## src/rtl/sw_pkg.sv

```systemverilog
// Shared constants and types for the slide-switch conditioning path.
package sw_pkg;

  localparam int unsigned SW_DEBOUNCE_DEFAULT = 500000;
  localparam int unsigned SW_WIDTH_DEFAULT    = 3;
  localparam int unsigned SW_DEBOUNCE_SIM     = 4;

  // Per-channel state, derived each cycle from the synchronized input vs. the accepted level.
  typedef enum logic {
    CH_IDLE    = 1'b0,
    CH_PENDING = 1'b1
  } ch_state_t;

endpackage

```

## src/rtl/debounce_bit.sv

```systemverilog
// One switch channel: two-flop synchronizer, stability counter, debounced level and edge pulses.
module debounce_bit
  import sw_pkg::*;
#(
  parameter int unsigned DEBOUNCE_CYCLES = SW_DEBOUNCE_DEFAULT
) (
  input  logic clk,
  input  logic rst,
  input  logic din,
  output logic dout,
  output logic rise,
  output logic fall
);

  localparam int unsigned     CW   = $clog2(DEBOUNCE_CYCLES);
  localparam logic [CW-1:0]   CMAX = CW'(DEBOUNCE_CYCLES - 1);

  logic          s1, s2, q, r, f;
  logic [CW-1:0] cnt;
  ch_state_t     st;

  always_comb begin
    st = (s2 == q) ? CH_IDLE : CH_PENDING;
  end

  // Any cycle back at the accepted level drops the partial count, so a bounce restarts the window.
  always_ff @(posedge clk or posedge rst) begin
    if (rst) begin
      s1  <= 1'b0;
      s2  <= 1'b0;
      q   <= 1'b0;
      r   <= 1'b0;
      f   <= 1'b0;
      cnt <= '0;
    end else begin
      s1 <= din;
      s2 <= s1;
      r  <= 1'b0;
      f  <= 1'b0;
      case (st)
        CH_IDLE: cnt <= '0;
        CH_PENDING: begin
          if (cnt == CMAX) begin
            q   <= s2;
            r   <= s2;
            f   <= ~s2;
            cnt <= '0;
          end else begin
            cnt <= cnt + CW'(1);
          end
        end
        default: cnt <= '0;
      endcase
    end
  end

  assign dout = q;
  assign rise = r;
  assign fall = f;

endmodule

```

## src/rtl/sw_debounce.sv

```systemverilog
// Multi-bit switch conditioner: WIDTH independent debounce channels side by side.
module sw_debounce
  import sw_pkg::*;
#(
  parameter int unsigned WIDTH           = SW_WIDTH_DEFAULT,
  parameter int unsigned DEBOUNCE_CYCLES = SW_DEBOUNCE_DEFAULT
) (
  input  logic             clk,
  input  logic             rst,
  input  logic [WIDTH-1:0] sw_in,
  output logic [WIDTH-1:0] sw_out,
  output logic [WIDTH-1:0] sw_rise,
  output logic [WIDTH-1:0] sw_fall
);

  for (genvar i = 0; i < WIDTH; i++) begin : g_ch
    debounce_bit #(
      .DEBOUNCE_CYCLES(DEBOUNCE_CYCLES)
    ) u_bit (
      .clk  (clk),
      .rst  (rst),
      .din  (sw_in[i]),
      .dout (sw_out[i]),
      .rise (sw_rise[i]),
      .fall (sw_fall[i])
    );
  end

endmodule

```

## config.mk

```make
export PLATFORM = ihp-sg13g2
export DESIGN_NAME = sw_debounce
export DESIGN_NICKNAME = d
export VERILOG_FILES = /design/src/rtl/sw_pkg.sv /design/src/rtl/debounce_bit.sv /design/src/rtl/sw_debounce.sv
export SDC_FILE = /design/constraint.sdc
export NUM_CORES = 1
export LEC_CHECK = 0
export ABC_AREA = 1
export BUFFER_PORTS_ARGS = -buffer_cell sg13g2_buf_2
export CAP_MARGIN = 20
export CELL_PAD_IN_SITES_DETAIL_PLACEMENT = 0
export CELL_PAD_IN_SITES_GLOBAL_PLACEMENT = 1
export CORE_MARGIN = 20
export CORE_UTILIZATION = 50
export CTS_BUF_LIST = sg13g2_buf_8
export DETAILED_ROUTE_END_ITERATION = 16
export GPL_ROUTABILITY_DRIVEN = 0
export PLACE_DENSITY_LB_ADDON = 0.15
export SLEW_MARGIN = 20
export SYNTH_ARGS = -nofsm -noshare
export SYNTH_HDL_FRONTEND = slang
export SYNTH_SLANG_ARGS = --single-unit
```

## constraint.sdc

```tcl
create_clock -name clk -period 2.3 [get_ports clk]
set_clock_uncertainty 0.2 [all_clocks]
set_input_delay 0.345 -clock clk [delete_from_list [all_inputs] [get_ports clk]]
set_output_delay 0.345 -clock clk [all_outputs]
set_load 0.05 [all_outputs]
```

## ihp-sg13g2_excerpts/config.mk

```make
# Some lines of ihp-sg13g2/config.mk
# The design's config.mk overrides what is set with ?=.
export DONT_USE_CELLS += \
sg13g2_lgcp_1 \
sg13g2_sighold \
sg13g2_slgcp_1 \
sg13g2_dfrbp_2
export IO_PLACER_V ?= Metal2
export IO_PLACER_H ?= Metal3
export CORE_MARGIN ?= 17.5
export PLACE_DENSITY ?= 0.65
export MIN_ROUTING_LAYER    ?= Metal2
export MAX_ROUTING_LAYER    ?= Metal5
```

## ihp-sg13g2_excerpts/tech.lef

```lef
# Some lines of ihp-sg13g2/lef/sg13g2_tech.lef
LAYER Metal2
  TYPE ROUTING ;
  DIRECTION VERTICAL ;
  PITCH 0.48 ;
  WIDTH 0.20 ;
END Metal2
LAYER Metal3
  TYPE ROUTING ;
  DIRECTION HORIZONTAL ;
  PITCH 0.42 ;
  WIDTH 0.20 ;
END Metal3
LAYER Metal4
  TYPE ROUTING ;
  DIRECTION VERTICAL ;
  PITCH 0.48 ;
  WIDTH 0.20 ;
END Metal4
LAYER Metal5
  TYPE ROUTING ;
  DIRECTION HORIZONTAL ;
  PITCH 0.42 ;
  WIDTH 0.20 ;
END Metal5
# Some lines of ihp-sg13g2/lef/sg13g2_stdcell.lef
SITE CoreSite
  CLASS CORE ;
  SIZE 0.48 BY 3.78 ;
END CoreSite
```

## ihp-sg13g2_excerpts/setRC.tcl

```tcl
# Some lines of ihp-sg13g2/setRC.tcl
# kohm/um and pF/um, for estimates until the routed wires are extracted.
set_layer_rc -layer Metal2 -resistance 2.53519E-03 -capacitance 1.69121E-04
set_layer_rc -layer Metal3 -resistance 1.54329E-03 -capacitance 1.82832E-04
set_layer_rc -layer Metal4 -resistance 6.31424E-04 -capacitance 1.66454E-04
set_layer_rc -layer Metal5 -resistance 6.84051E-04 -capacitance 8.57431E-05
set_wire_rc -signal -resistance 2.07259E-03 -capacitance 1.73072E-04
set_wire_rc -clock -resistance 2.48603E-03 -capacitance 1.44812E-04
```

## ihp-sg13g2_excerpts/cells.lib

```liberty
/* An excerpt, not the whole library; the values are those that the flow read. It holds, for a
   selection of cell families, the type with the most total area after synthesis of the first run.
   Some cells of the worst setup path after layout of the first run are included. Some of that
   path's arcs have their delay table, in full. Other cells, attributes and tables are omitted. */
/* ihp-sg13g2/lib/sg13g2_stdcell_typ_1p20V_25C.lib */
library (sg13g2_stdcell_typ_1p20V_25C) {
  delay_model : table_lookup;
  capacitive_load_unit (1,pf);
  leakage_power_unit : "1pW";
  time_unit : "1ns";
  voltage_unit : "1V";
  nom_temperature : 25;
  nom_voltage : 1.2;
  operating_conditions (sg13g2_stdcell_typ_1p20V_25C) {
    process : 1;
    temperature : 25;
    voltage : 1.2;
  }
  lu_table_template (TIMING_DELAY_7x7ds1) {
    variable_1 : input_net_transition;
    variable_2 : total_output_net_capacitance;
  }
  cell (sg13g2_dfrbpq_1) {
    area : 48.9888;
    cell_leakage_power : 510.516;
    pin (Q) {
      direction : "output";
      function : "IQ";
      timing () {
        related_pin : "CLK";
        timing_sense : non_unate;
        timing_type : rising_edge;
        cell_rise (TIMING_DELAY_7x7ds1) {
          index_1 ("0.0186, 0.0966, 0.174, 0.3294, 0.6408, 1.263, 2.5074");
          index_2 ("0.001, 0.0234, 0.039, 0.0648, 0.108, 0.18, 0.3");
          values ( \
            "0.156312, 0.221556, 0.264872, 0.336742, 0.456284, 0.655461, 0.98727", \
            "0.193883, 0.259702, 0.303134, 0.374646, 0.494267, 0.693571, 1.02603", \
            "0.219552, 0.28525, 0.328671, 0.400172, 0.519756, 0.718981, 1.05283", \
            "0.258003, 0.323679, 0.367198, 0.438686, 0.558207, 0.75734, 1.0894", \
            "0.313349, 0.378983, 0.422406, 0.494019, 0.613563, 0.812697, 1.14462", \
            "0.389671, 0.455303, 0.498808, 0.570266, 0.689911, 0.889149, 1.22102", \
            "0.492522, 0.55849, 0.601935, 0.673454, 0.793027, 0.992345, 1.32417" \
          );
        }
      }
    }
    pin (CLK) {
      direction : "input";
      capacitance : 0.00276968;
      rise_capacitance : 0.00296935;
      fall_capacitance : 0.00253673;
    }
    pin (D) {
      direction : "input";
      capacitance : 0.00141962;
      rise_capacitance : 0.00140953;
      fall_capacitance : 0.00142972;
    }
    pin (RESET_B) {
      direction : "input";
      capacitance : 0.00508666;
      rise_capacitance : 0.00509659;
      fall_capacitance : 0.00507838;
    }
    ff (IQ,IQN) {
      clear : "RESET_B'";
      clocked_on : "CLK";
      next_state : "D";
    }
  }
  cell (sg13g2_inv_1) {
    area : 5.4432;
    cell_leakage_power : 63.0032;
    pin (Y) {
      direction : "output";
      function : "!(A)";
    }
    pin (A) {
      direction : "input";
      capacitance : 0.00286745;
      rise_capacitance : 0.0029192;
      fall_capacitance : 0.00281571;
    }
  }
  cell (sg13g2_nand2_1) {
    area : 7.2576;
    cell_leakage_power : 81.2456;
    pin (Y) {
      direction : "output";
      function : "!(A*B)";
    }
    pin (A) {
      direction : "input";
      capacitance : 0.00288593;
      rise_capacitance : 0.00292764;
      fall_capacitance : 0.00284422;
    }
    pin (B) {
      direction : "input";
      capacitance : 0.00297812;
      rise_capacitance : 0.00309603;
      fall_capacitance : 0.0028602;
    }
  }
  cell (sg13g2_nand3_1) {
    area : 9.072;
    pin (Y) {
      direction : "output";
      function : "!(A*B*C)";
      timing () {
        related_pin : "A";
        timing_sense : negative_unate;
        timing_type : combinational;
        cell_fall (TIMING_DELAY_7x7ds1) {
          index_1 ("0.0186, 0.0966, 0.174, 0.3294, 0.6408, 1.263, 2.5074");
          index_2 ("0.001, 0.0234, 0.039, 0.0648, 0.108, 0.18, 0.3");
          values ( \
            "0.0439296, 0.180243, 0.273306, 0.426913, 0.684112, 1.11264, 1.82685", \
            "0.0694206, 0.217081, 0.310674, 0.464647, 0.722055, 1.15111, 1.86538", \
            "0.0856332, 0.252329, 0.347774, 0.502035, 0.759518, 1.18809, 1.90242", \
            "0.108146, 0.311207, 0.416124, 0.575859, 0.834069, 1.2623, 1.97746", \
            "0.140848, 0.401689, 0.527262, 0.708536, 0.98259, 1.41476, 2.12781", \
            "0.187646, 0.531913, 0.692326, 0.915855, 1.23504, 1.70455, 2.43509", \
            "0.254861, 0.712685, 0.926169, 1.21319, 1.61689, 2.17871, 2.99382" \
          );
        }
      }
    }
    pin (A) {
      direction : "input";
      capacitance : 0.00287977;
      rise_capacitance : 0.00291574;
      fall_capacitance : 0.0028438;
    }
    pin (B) {
      direction : "input";
      capacitance : 0.00300949;
      rise_capacitance : 0.00311491;
      fall_capacitance : 0.00290407;
    }
    pin (C) {
      direction : "input";
      capacitance : 0.00297917;
      rise_capacitance : 0.00310025;
      fall_capacitance : 0.00285809;
    }
  }
  cell (sg13g2_nor2_1) {
    area : 7.2576;
    cell_leakage_power : 82.9235;
    pin (Y) {
      direction : "output";
      function : "!(A+B)";
    }
    pin (A) {
      direction : "input";
      capacitance : 0.00304068;
      rise_capacitance : 0.00301218;
      fall_capacitance : 0.00306918;
    }
    pin (B) {
      direction : "input";
      capacitance : 0.00291906;
      rise_capacitance : 0.00299277;
      fall_capacitance : 0.00284534;
    }
  }
}
```

Use of the excerpt's cells after synthesis of the first run
Cells by type: dfrbpq_1 (count 72, area of all instances 3527.2 um^2); nor2_1 (count 72, area of all instances 522.5 um^2); inv_1 (count 50, area of all instances 272.2 um^2); nand2_1 (count 21, area of all instances 152.4 um^2); nand3_1 (count 6, area of all instances 54.4 um^2); types not in the excerpt (16) (count 123, area of all instances 1235.6 um^2); total (count 344, area of all instances 5764.3 um^2).

Slew, load and delay along the final worst setup path of the first run
With extracted wires. A load is pins plus wire; the timer also models wire resistance, so a delay can differ from the table's value at that load.

Kind: flip-flop to flip-flop. Clock arrival at the launching flip-flop: 0.2222 ns.

Arcs: dfrbpq_1 (arc CLK -> Q, edge in and out rise -> rise, input wire delay 0.0000 ns, input slew 0.0276 ns, load capacitance 0.0286 pF, cell delay 0.2402 ns); inv_8 (arc A -> Y, edge in and out rise -> fall, input wire delay 0.0004 ns, input slew 0.1217 ns, load capacitance 0.0110 pF, cell delay 0.0387 ns); nor3_2 (arc A -> Y, edge in and out fall -> rise, input wire delay 0.0001 ns, input slew 0.0264 ns, load capacitance 0.0208 pF, cell delay 0.1605 ns); nand4_1 (arc A -> Y, edge in and out rise -> fall, input wire delay 0.0003 ns, input slew 0.1615 ns, load capacitance 0.0147 pF, cell delay 0.2203 ns); nor3_2 (arc C -> Y, edge in and out fall -> rise, input wire delay 0.0002 ns, input slew 0.2028 ns, load capacitance 0.0145 pF, cell delay 0.1574 ns); nand3_1 (arc A -> Y, edge in and out rise -> fall, input wire delay 0.0001 ns, input slew 0.1440 ns, load capacitance 0.0126 pF, cell delay 0.1618 ns); nor3_2 (arc C -> Y, edge in and out fall -> rise, input wire delay 0.0001 ns, input slew 0.1387 ns, load capacitance 0.0158 pF, cell delay 0.1488 ns); nand3_1 (arc A -> Y, edge in and out rise -> fall, input wire delay 0.0002 ns, input slew 0.1423 ns, load capacitance 0.0135 pF, cell delay 0.1678 ns); nor3_2 (arc C -> Y, edge in and out fall -> rise, input wire delay 0.0001 ns, input slew 0.1457 ns, load capacitance 0.0186 pF, cell delay 0.1643 ns); nand2_2 (arc A -> Y, edge in and out rise -> fall, input wire delay 0.0002 ns, input slew 0.1590 ns, load capacitance 0.0092 pF, cell delay 0.0835 ns); nand2b_2 (arc B -> Y, edge in and out fall -> rise, input wire delay 0.0000 ns, input slew 0.0607 ns, load capacitance 0.0035 pF, cell delay 0.0345 ns); nor2b_2 (arc B_N -> Y, edge in and out rise -> rise, input wire delay 0.0000 ns, input slew 0.0270 ns, load capacitance 0.0018 pF, cell delay 0.0849 ns).

Arrival: 1.8867 ns. Data required time: 2.2040 ns. Setup slack: 0.3173 ns.

==> run metrics, run 1 <==
starting density of the core=0.528; Worst Hold Class=reg2reg; CTS Buf Count=17; Die W=between 100 and 150 µm; CP arrival=1.89 ns; Largest stage delay, worst path=0.24 ns; ANT nets after route=0; antenna violations before repair=0; share of cells above drive strength 1=0.136; vias after detailed routing=2251; DRT iter0 DRCs=77; mux cell area share after synthesis=0; Syn. warnings=1; vias in the first global route=roughly 2400; area grow syn2layout=11.5%; clock transition at the registers of the reported paths=roughly 0.03 ns; CP Data Required Time=2.20 ns; Leak Pwr=312 nW; first-pass detailed-route iteration total=4; number of max-slew violations in the final report=0; Slew HR=0.887; post-synthesis xor/xnor area fraction=0.00252; crit-path cells=inv_8 -> nor3_2 -> nand4_1 -> nor3_2 -> nand3_1 -> nor3_2 -> nand3_1 -> nor3_2 -> nand2_2 -> nand2b_2 -> nor2b_2; CP Max Fanout=5; syn_nets=349; Slowest cell on crit path=dfrbpq_1; sequential cell area fraction in the yosys report=0.612; CTS Root Cell=buf_8; Setup violations, final=0; wire length per cell=approximately 19 µm; clk buf depth=2; proportion of netlist area held by the largest area contributor=0.612; Setup crit end kind=flop; Mapped Avg Cell Area=roughly 17 µm²; max_cap viols=0; main combinational cell family by area after synthesis=simple AND/OR/NAND/NOR gates; RSZ-0062 raised after global routing=false; post-synthesis cell count=344; core area=10900 µm²; chip height=around 150 µm; Fmax achieved=504 MHz; max-fanout violation count=1; Metal4 routed WL=52 µm; Final min period=1.98 ns; Routed WL=around 7.3 mm; cell family with most CP delay=simple AND/OR/NAND/NOR gates; Finished Layout Cells=389; vias per inst=between 5 and 6; CTS HTree Levels=4; Tapcells=0; final net count=388; Detail Route Metal3 WL=3.42 mm; Clk Latency, worst-skew pair=around 0.22 ns; synthesized flop and latch total=72; total gr overflow=0; mapped cell area=slightly below 6000 µm²; final period utilization=0.862; port bufs=13; failing checks=fanout limit; antenna cell count=0; gr usage total=0.0508; first-pass GRT wire length=12.6 mm; WP buf/inv=1; Die ar.=21700 µm²; Setup CP Type=reg2reg; dpl cells=359; num ports=14; status=finished, violations left; most frequent CP cell=nor3_2; HPWL after DPL=around 5.3 mm; Worst Max-Slew Pin Slew=0.284 ns; Compound-Gate Fraction of Synth Area=0.00944; post-route Metal2 wirelength=3.82 mm; largest cells by area after synthesis=dfrbpq_1 (61%), nor2_1 (9.1%), nor3_1 (8.3%), inv_1 (4.7%), nand2_1 (2.6%); peak supply drop=5.31 mV; # clock sinks=72; crit start category=flop; Synth area leader=dfrbpq_1; post-synthesis simple-gate area fraction=0.311; synth unique cells=21; largest net degree at the start of global routing=17; Fin. Hold Viols=0; CTS tree=built; setup_tns=0 ns; DR DRC count=0; # rows=27; power per cell area=411 nW/µm²
==> flip-flops by register name (all words and copies together), names as in the netlist <==
name / flops
g_ch.u_bit.cnt: 57
g_ch.u_bit.dout: 3
g_ch.u_bit.fall: 3
g_ch.u_bit.rise: 3
g_ch.u_bit.s1: 3
g_ch.u_bit.s2: 3
==> kinds of logic after synthesis <==
logic type,after synthesis
and+or+nand+nor,202
DFF,72
buffers and inverters,63
AOI/OAI and AO/OA,6
xor gates and xnor gates,1
==> metal layers <==
layer | track usage | share of wire | vias to the layer above
Metal4 | 0 | 0.0071 | 0
Metal2 | 0.122 | 0.52 | 999
Metal5 | 0 | 0 | -
Metal3 | 0.0853 | 0.47 | 14
Metal1 | - | - | 1238
==> worst reg2reg max path, stage by stage, from the launching register on <==
cell	delay [ns]
dfrbpq_1	0.24
inv_8	0.04
nor3_2	0.16
nand4_1	0.22
nor3_2	0.16
nand3_1	0.16
nor3_2	0.15
nand3_1	0.17
nor3_2	0.16
nand2_2	0.08
nand2b_2	0.03
nor2b_2	0.08
==> metrics by stage <==
step           hold slack, ns   util  power [mW]  instance area (µm²)  setup slack [ns]
6_report              0.00380  0.588        2.64                 6430             0.317
5_1_grt               0.00961  0.588        2.72                 6430             0.104
4_1_cts               0.00266  0.587        2.66                 6410             0.311
3_5_place_dp          -0.0126  0.540        1.78                 5900             0.313
3_3_place_gp          -0.0150  0.540        1.78                 5900             0.386
2_1_floorplan         -0.0164      -        1.76                 5760             0.293
==> synth_stat cells (all sizes together) <==
cell type,number
nand2b,5
dfrbpq,72
xnor2,1
o21ai,1
buf,12
a21oi,5
nor2b,16
nand3,6
nand2,25
nor4,6
and4,2
inv,51
nor3,61
nor2,73
nand4,8
==> cell type report <==
| cell class | count | area (µm²) |
|---|---|---|
| Clock buffer | 17 | 401 |
| Sequential cell | 72 | 3530 |
| Clock inverter | 8 | 43.5 |
| Fill cell | 579 | 4500 |
| Multi-Input combinational cell | 209 | 1860 |
| Timing Repair Buffer | 32 | 307 |
| Inverter | 51 | 290 |
==> power by group <==
| group | internal (mW) | switching (mW) |
|---|---|---|
| combinational | 0.0189 | 0.0322 |
| sequential | 1.71 | 0.00628 |
| clock | 0.547 | 0.328 |
==> worst paths after layout <==
kind                            cells past startpoint                     to  slack [ns]                  from
worst max-delay path                               11  g_ch[1].u_bit.cnt[18]        0.32  g_ch[1].u_bit.cnt[2]
worst min-delay path                                0       g_ch[2].u_bit.s2       0.004      g_ch[2].u_bit.s1
worst max register to register                     11  g_ch[1].u_bit.cnt[18]        0.32  g_ch[1].u_bit.cnt[2]
worst min register to register                      0       g_ch[2].u_bit.s2       0.004      g_ch[2].u_bit.s1
max in group asynchronous                           5   g_ch[0].u_bit.cnt[2]        1.12                   rst
min in group asynchronous                           2   g_ch[2].u_bit.cnt[9]        0.20                   rst
==> cell usage in the layout, fill, tap and decap left out <==
master / count
a21oi_1: 5
and4_1: 2
buf_1: 11
buf_2: 16
buf_8: 17
dfrbpq_1: 72
dlygate4sd3_1: 5
inv_1: 58
inv_8: 1
nand2_1: 21
nand2_2: 4
nand2b_1: 4
nand2b_2: 1
nand3_1: 6
nand4_1: 8
nor2_1: 72
nor2_2: 1
nor2b_1: 11
nor2b_2: 5
nor3_1: 53
nor3_2: 8
nor4_1: 6
o21ai_1: 1
xnor2_1: 1
==> repair_timing <==
action,CTS,global route
resized for setup,0,0
setup buffers,0,0
hold buffers,4,1
hold endpoints to repair,4,1
(Power assumes the default switching activity.)
==> inputs of run 2 (changes only) <==
SYNTH_HIERARCHICAL = 1   (was unset)
==> run 2 against run 1 <==
  * The flow still finishes with violations (fanout limit)
  * Synthesized cell count rose by 0.29%
  * Power barely moved
  * Fmax rose by 0.55%
  * Highest routed layer unchanged
  * Utilization rose by 0.53 points
  * Largest power group unchanged
  * Clock-buffer cell count did not move
  * Sequential share of layout area fell by 0.49 points
  * First-iteration DRC count rose by 57%
  * Sequential cell count did not move
  * Final cell count rose by 2.3%
  * Sequential power barely moved
  * Combinational power fell by 3.9%
==> run metrics, run 2 <==
status=finished, violations left; failing checks=fanout limit; Tapcells=0; DP Worst Slack=0.388 ns; first-pass GRT wire length=13.1 mm; Switch Pwr=0.371 mW; vias in the first global route=approximately 2400; most frequent cells in the layout=nor2_1 (75), dfrbpq_1 (72), inv_1 (65), nor3_1 (45), nand2_1 (27); Final min period=1.97 ns; setup_tns=0 ns; power per cell area=407 nW/µm²; Mapped Avg Cell Area=between 15 and 20 µm²; CTS HTree Levels=4; Finished Layout Cells=398; RSZ-0062 raised after global routing=false; total gr overflow=0; # clock sinks=72; Post-synth top cells=nor2_1 (75), dfrbpq_1 (72), inv_1 (57), nor3_1 (45), nand2_1 (27); Reg power frac=0.649; fillers=580; ANT nets after route=0; post-synthesis cell count=345; synth unique cells=18; most frequent CP cell=nor3_2; dpl cells=368; Leak Pwr=309 nW; share of cells above drive strength 1=0.113; CP Data Required Time=2.20 ns; Setup CP Type=reg2reg; Worst Hold Class=in2reg; largest cells by area after synthesis=dfrbpq_1 (61%), nor2_1 (9.4%), nor3_1 (7.1%), inv_1 (5.4%), nand2_1 (3.4%); clk buf depth=2; CTS Root Cell=buf_8; hold slack=0.0191 ns; CTS tree=built; P_int=~2.3 mW; Syn. warnings=6; combinational power share=0.019; max-fanout violation count=1; sequential cell area fraction in the yosys report=0.611; vias after detailed routing=2321; synthesized flop and latch total=72; antenna cell count=0; vias per inst=5.83; Worst Max-Slew Pin Slew=~0.29 ns; antenna violations before repair=0; DP Area=between 5000 and 6000 µm²; Power Total=~2.6 mW; CP Max Fanout=6; fin area=6490 µm²; Slowest cell on crit path=nand4_1; HPWL after DPL=5.49 mm; switching share of power=0.140; commonest non-fill, non-tap cell in the layout=nor2_1; Routed WL=7.62 mm; peak supply drop=4.43 mV; gr usage total=0.0531; final net count=just under 400; DRT iter0 DRCs=121; DR DRC count=0; port bufs=13; Fin. Hold Viols=0; max_cap viols=0; chip height=147 µm; Clk Latency, worst-skew pair=~0.22 ns; num ports=14; CTS Buf Count=17; Synth area leader=dfrbpq_1; # rows=27; Slew HR=0.883; clock transition at the registers of the reported paths=0.03 ns; final period utilization=0.857; Top reg by flops=g_ch.u_bit/cnt; flip-flop count of the largest register after layout=57; CP arrival=1.87 ns; largest net degree at the start of global routing=17; crit-path cells=nand3_1 -> nor3_2 -> nand4_1 -> nor3_2 -> nand4_1 -> nor3_2 -> nand3_1 -> nand2b_2 -> nor2b_2; first-pass detailed-route iteration total=4; Clock power frac=0.333; count leader, synth=nor2_1; mapped cell area=between 5000 and 6000 µm²; area grow syn2layout=12.4%; core area=10900 µm²; Largest stage delay, worst path=0.23 ns; Setup crit end kind=flop; Fmax achieved=507 MHz; ys flop type=dfrbpq_1; Setup violations, final=0; Resized cells post-CTS=0; Die ar.=about 22000 µm²; starting density of the core=0.528; final core occ=0.594; Die W=147 µm; setup ws final=0.328 ns; wire length per cell=19.2 µm; number of max-slew violations in the final report=0; crit start category=flop; syn_nets=between 300 and 400; proportion of netlist area held by the largest area contributor=0.611
==> run 2: kinds of logic (layout without fill, tap and decap cells) <==
family	after synthesis	after routing	share of synthesized area
simple gates	204	204	0.314
buf+inv	60	113	0.0575
compound gates	6	6	0.00943
flops	72	72	0.611
xor+xnor	3	3	0.00755
==> run 2: metal layers <==
metal   share of wire  wire length (µm)  global-route usage  vias up
Metal1              -                 -                   -     1261
Metal2           0.53              4060               0.131     1033
Metal3           0.45              3450              0.0869       27
Metal4          0.015               117                   0        0
Metal5              0                 0                   0        -
==> run 2: area by class of cell <==
cell class / instances / area [µm²] / area share
Sequential cell: 72 / 3530 / 0.544
Inverter: 57 / 310 / 0.0478
Timing Repair Buffer: 31 / 294 / 0.0453
Clock buffer: 17 / 401 / 0.0618
Clock inverter: 8 / 43.5 / 0.00671
Multi-Input combinational cell: 213 / 1910 / 0.295
==> run 2: final timing paths <==
path | start | end | slack (ns) | depth (start not counted)
setup / recovery | g_ch[0].u_bit/cnt[0] | g_ch[0].u_bit/cnt[18] | 0.33 | 9
hold / removal | sw_in[0] | g_ch[0].u_bit/s1 | 0.02 | 1
setup reg to reg | g_ch[0].u_bit/cnt[0] | g_ch[0].u_bit/cnt[18] | 0.33 | 9
hold reg to reg | g_ch[2].u_bit/cnt[0] | g_ch[2].u_bit/cnt[0] | 0.09 | 1
max in group asynchronous | rst | g_ch[2].u_bit/cnt[8] | 1.15 | 4
min in group asynchronous | rst | g_ch[1].u_bit/cnt[5] | 0.20 | 2
==> run 2: what timing repair did <==
| item | in CTS | in global routing |
|---|---|---|
| endpoints found under the setup margin | 0 | 0 |
| endpoints found under the hold margin | 5 | 0 |
| hold buffers | 5 | 0 |
| setup buffers | 0 | 0 |
==> run 2: critical path, delay by kind of cell (launching register included) <==
kind | cells | cell delay [ns]
DFF | 1 | 0.20
and+or+nand+nor | 9 | 1.46
==> run 2: power groups by stage <==
stage               sequential (mW)  clock, mW  combinational (mW)
floorplan                      1.73          0              0.0289
global placement               1.73          0              0.0451
detailed placement             1.73          0              0.0446
CTS                            1.71      0.903              0.0501
global route                   1.71      0.952              0.0558
finish                         1.71      0.879              0.0491
==> inputs of run 3 (changes only) <==
ABC_AREA = unset   (was 1)
==> run 3 against run 2 <==
  * The flow still finishes with violations (fanout limit)
  * Fmax increased by 28%
  * Synthesized area rose by 9.2%
  * Non-clock buffer count is 8 higher
  * Highest routed layer unchanged
  * Final area is 7.6% higher
  * Synthesized cell count fell by 3.5%
  * Clock power is essentially flat
  * Power increased by 0.41%
  * Sequential cell count stayed put
==> run metrics, run 3 <==
CP arrival=around 1.4 ns; sequential cell area fraction in the yosys report=0.560; Resized cells post-CTS=0; Slew HR=0.866; Post-synth top cells=dfrbpq_1 (72), nor2_1 (45), xnor2_1 (42), nor3_1 (30), inv_1 (27); DP Area=between 6000 and 7000 µm²; HPWL after DPL=6.22 mm; clock transition at the registers of the reported paths=0.03 ns; largest cells by area after synthesis=dfrbpq_1 (56%), xnor2_1 (9.7%), nor2_1 (5.2%), nor3_1 (4.3%), nor4_1 (3.1%); proportion of netlist area held by the largest area contributor=0.560; Routed WL=8.57 mm; clk buf depth=2; crit start category=flop; r2r setup slk=0.76 ns; CP Data Required Time=2.18 ns; Power Total=2.65 mW; fillers=606; final period utilization=0.668; Fmax achieved=651 MHz; Clk Latency, worst-skew pair=0.22 ns; flip-flop count of the largest register after layout=57; hold slack=0.0293 ns; Worst Hold Class=in2reg; RSZ-0062 raised after global routing=false; synth unique cells=21; # clock sinks=72; Leak Pwr=337 nW; num ports=14; CTS Root Cell=buf_8; vias in the first global route=2500; hold_sp=sw_in[1]; Synth area leader=dfrbpq_1; mapped cell area=6300 µm²; post-synthesis cell count=333; Setup violations, final=0; antenna cell count=0; peak supply drop=between 5 and 6 mV; CTS Hold Buffers Added=5; power per cell area=between 300 and 400 nW/µm²; vias per inst=between 6 and 7; # rows=28; Syn. warnings=6; final net count=384; Finished Layout Cells=385; max_cap viols=0; Top reg by flops=g_ch.u_bit/cnt; ANT nets after route=0; fin area=about 7000 µm²; Worst R2R End=g_ch[0].u_bit/cnt[17]; total gr overflow=0; failing checks=fanout limit; Mapped Avg Cell Area=18.9 µm²; port bufs=13; Tapcells=0; Reg2Reg Depth=4; CTS tree=built; antenna violations before repair=0; DP Worst Slack=approximately 0.8 ns; commonest non-fill, non-tap cell in the layout=dfrbpq_1; dpl cells=~360; Worst Max-Slew Pin Slew=0.336 ns; DRT iter0 DRCs=96; max-fanout violation count=1; first-pass GRT wire length=between 10 and 15 mm; WHS Endpoint=g_ch[1].u_bit/s1; setup_tns=0 ns; gr usage total=0.0539; chip height=152 µm; first-pass detailed-route iteration total=4; vias after detailed routing=between 2000 and 2500; Die W=between 150 and 200 µm; DR DRC count=0; postcts setup bufs=0; Final min period=approximately 1.5 ns; Setup crit end kind=flop; syn_nets=338; Die ar.=23200 µm²; Crit Reg-Reg Startpoint=g_ch[0].u_bit/cnt[1]; number of max-slew violations in the final report=0; final core occ=0.590; Setup CP Type=reg2reg; share of cells above drive strength 1=0.109; Fin. Hold Viols=0; starting density of the core=0.532; area grow syn2layout=10.8%; ys flop type=dfrbpq_1; most frequent cells in the layout=dfrbpq_1 (72), nor2_1 (45), xnor2_1 (42), inv_1 (35), nor3_1 (30); core area=around 12000 µm²; CTS HTree Levels=4; wire length per cell=22.3 µm; count leader, synth=dfrbpq_1; WHS Path Cells=1; largest net degree at the start of global routing=17; CP Max Fanout=5; setup ws final=0.764 ns; CTS Buf Count=17; synthesized flop and latch total=slightly above 70; status=finished, violations left
==> run 3: where the power goes <==
group,total (mW),switching (mW),internal [mW]
combinational,0.0496,0.0315,0.0181
sequential,1.72,0.0115,1.71
clock,0.881,0.333,0.547
total,2.65,0.376,2.28
==> run 3: critical path: stages, from the launching register on <==
cell	delay [ns]
dfrbpq_1	0.22
nand4_1	0.30
nor4_2	0.32
mux2_2	0.25
nor4_2	0.12
==> run 3: cell type report <==
| type | count | area (µm²) | share of cell area |
|---|---|---|---|
| timing repair buffer | 39 | 352 | 0.0504 |
| clock buffer | 17 | 401 | 0.0574 |
| inverter | 27 | 147 | 0.0211 |
| multi-input combinational | 222 | 2510 | 0.360 |
| clock inverter | 8 | 43.5 | 0.00624 |
| sequential | 72 | 3530 | 0.505 |
==> run 3: worst max-delay path by stage <==
| stage | start | cells after the start | endpoint | slack (ns) |
|---|---|---|---|---|
| 3_5_place_dp | g_ch[0].u_bit/cnt[1] | 4 | g_ch[0].u_bit/cnt[17] | 0.78 |
| 6_report | g_ch[0].u_bit/cnt[1] | 4 | g_ch[0].u_bit/cnt[17] | 0.76 |
| 4_1_cts | g_ch[0].u_bit/cnt[1] | 4 | g_ch[0].u_bit/cnt[17] | 0.78 |
| 3_3_place_gp | g_ch[0].u_bit/cnt[1] | 4 | g_ch[0].u_bit/cnt[17] | 0.83 |
| 5_1_grt | g_ch[0].u_bit/cnt[0] | 4 | g_ch[0].u_bit/cnt[17] | 0.65 |
| 2_1_floorplan | g_ch[0].u_bit/cnt[1] | 5 | g_ch[0].u_bit/cnt[17] | 0.98 |
==> run 3: per-layer routing <==
metal | wire, µm | share of wire | global-route usage
Metal2 | 4760 | 0.55 | 0.139
Metal3 | 3700 | 0.43 | 0.0831
Metal4 | 115 | 0.013 | 0
Metal5 | 0 | 0 | 0
==> run 3: logic make-up (layout without fill, tap and decap cells) <==
group	Yosys count	count (layout)	share of synthesized area
buf+inv	39	91	0.0415
mux	6	6	0.0182
flops	72	72	0.560
xor+xnor	51	51	0.118
compound gates	6	6	0.00864
simple gates	159	159	0.254
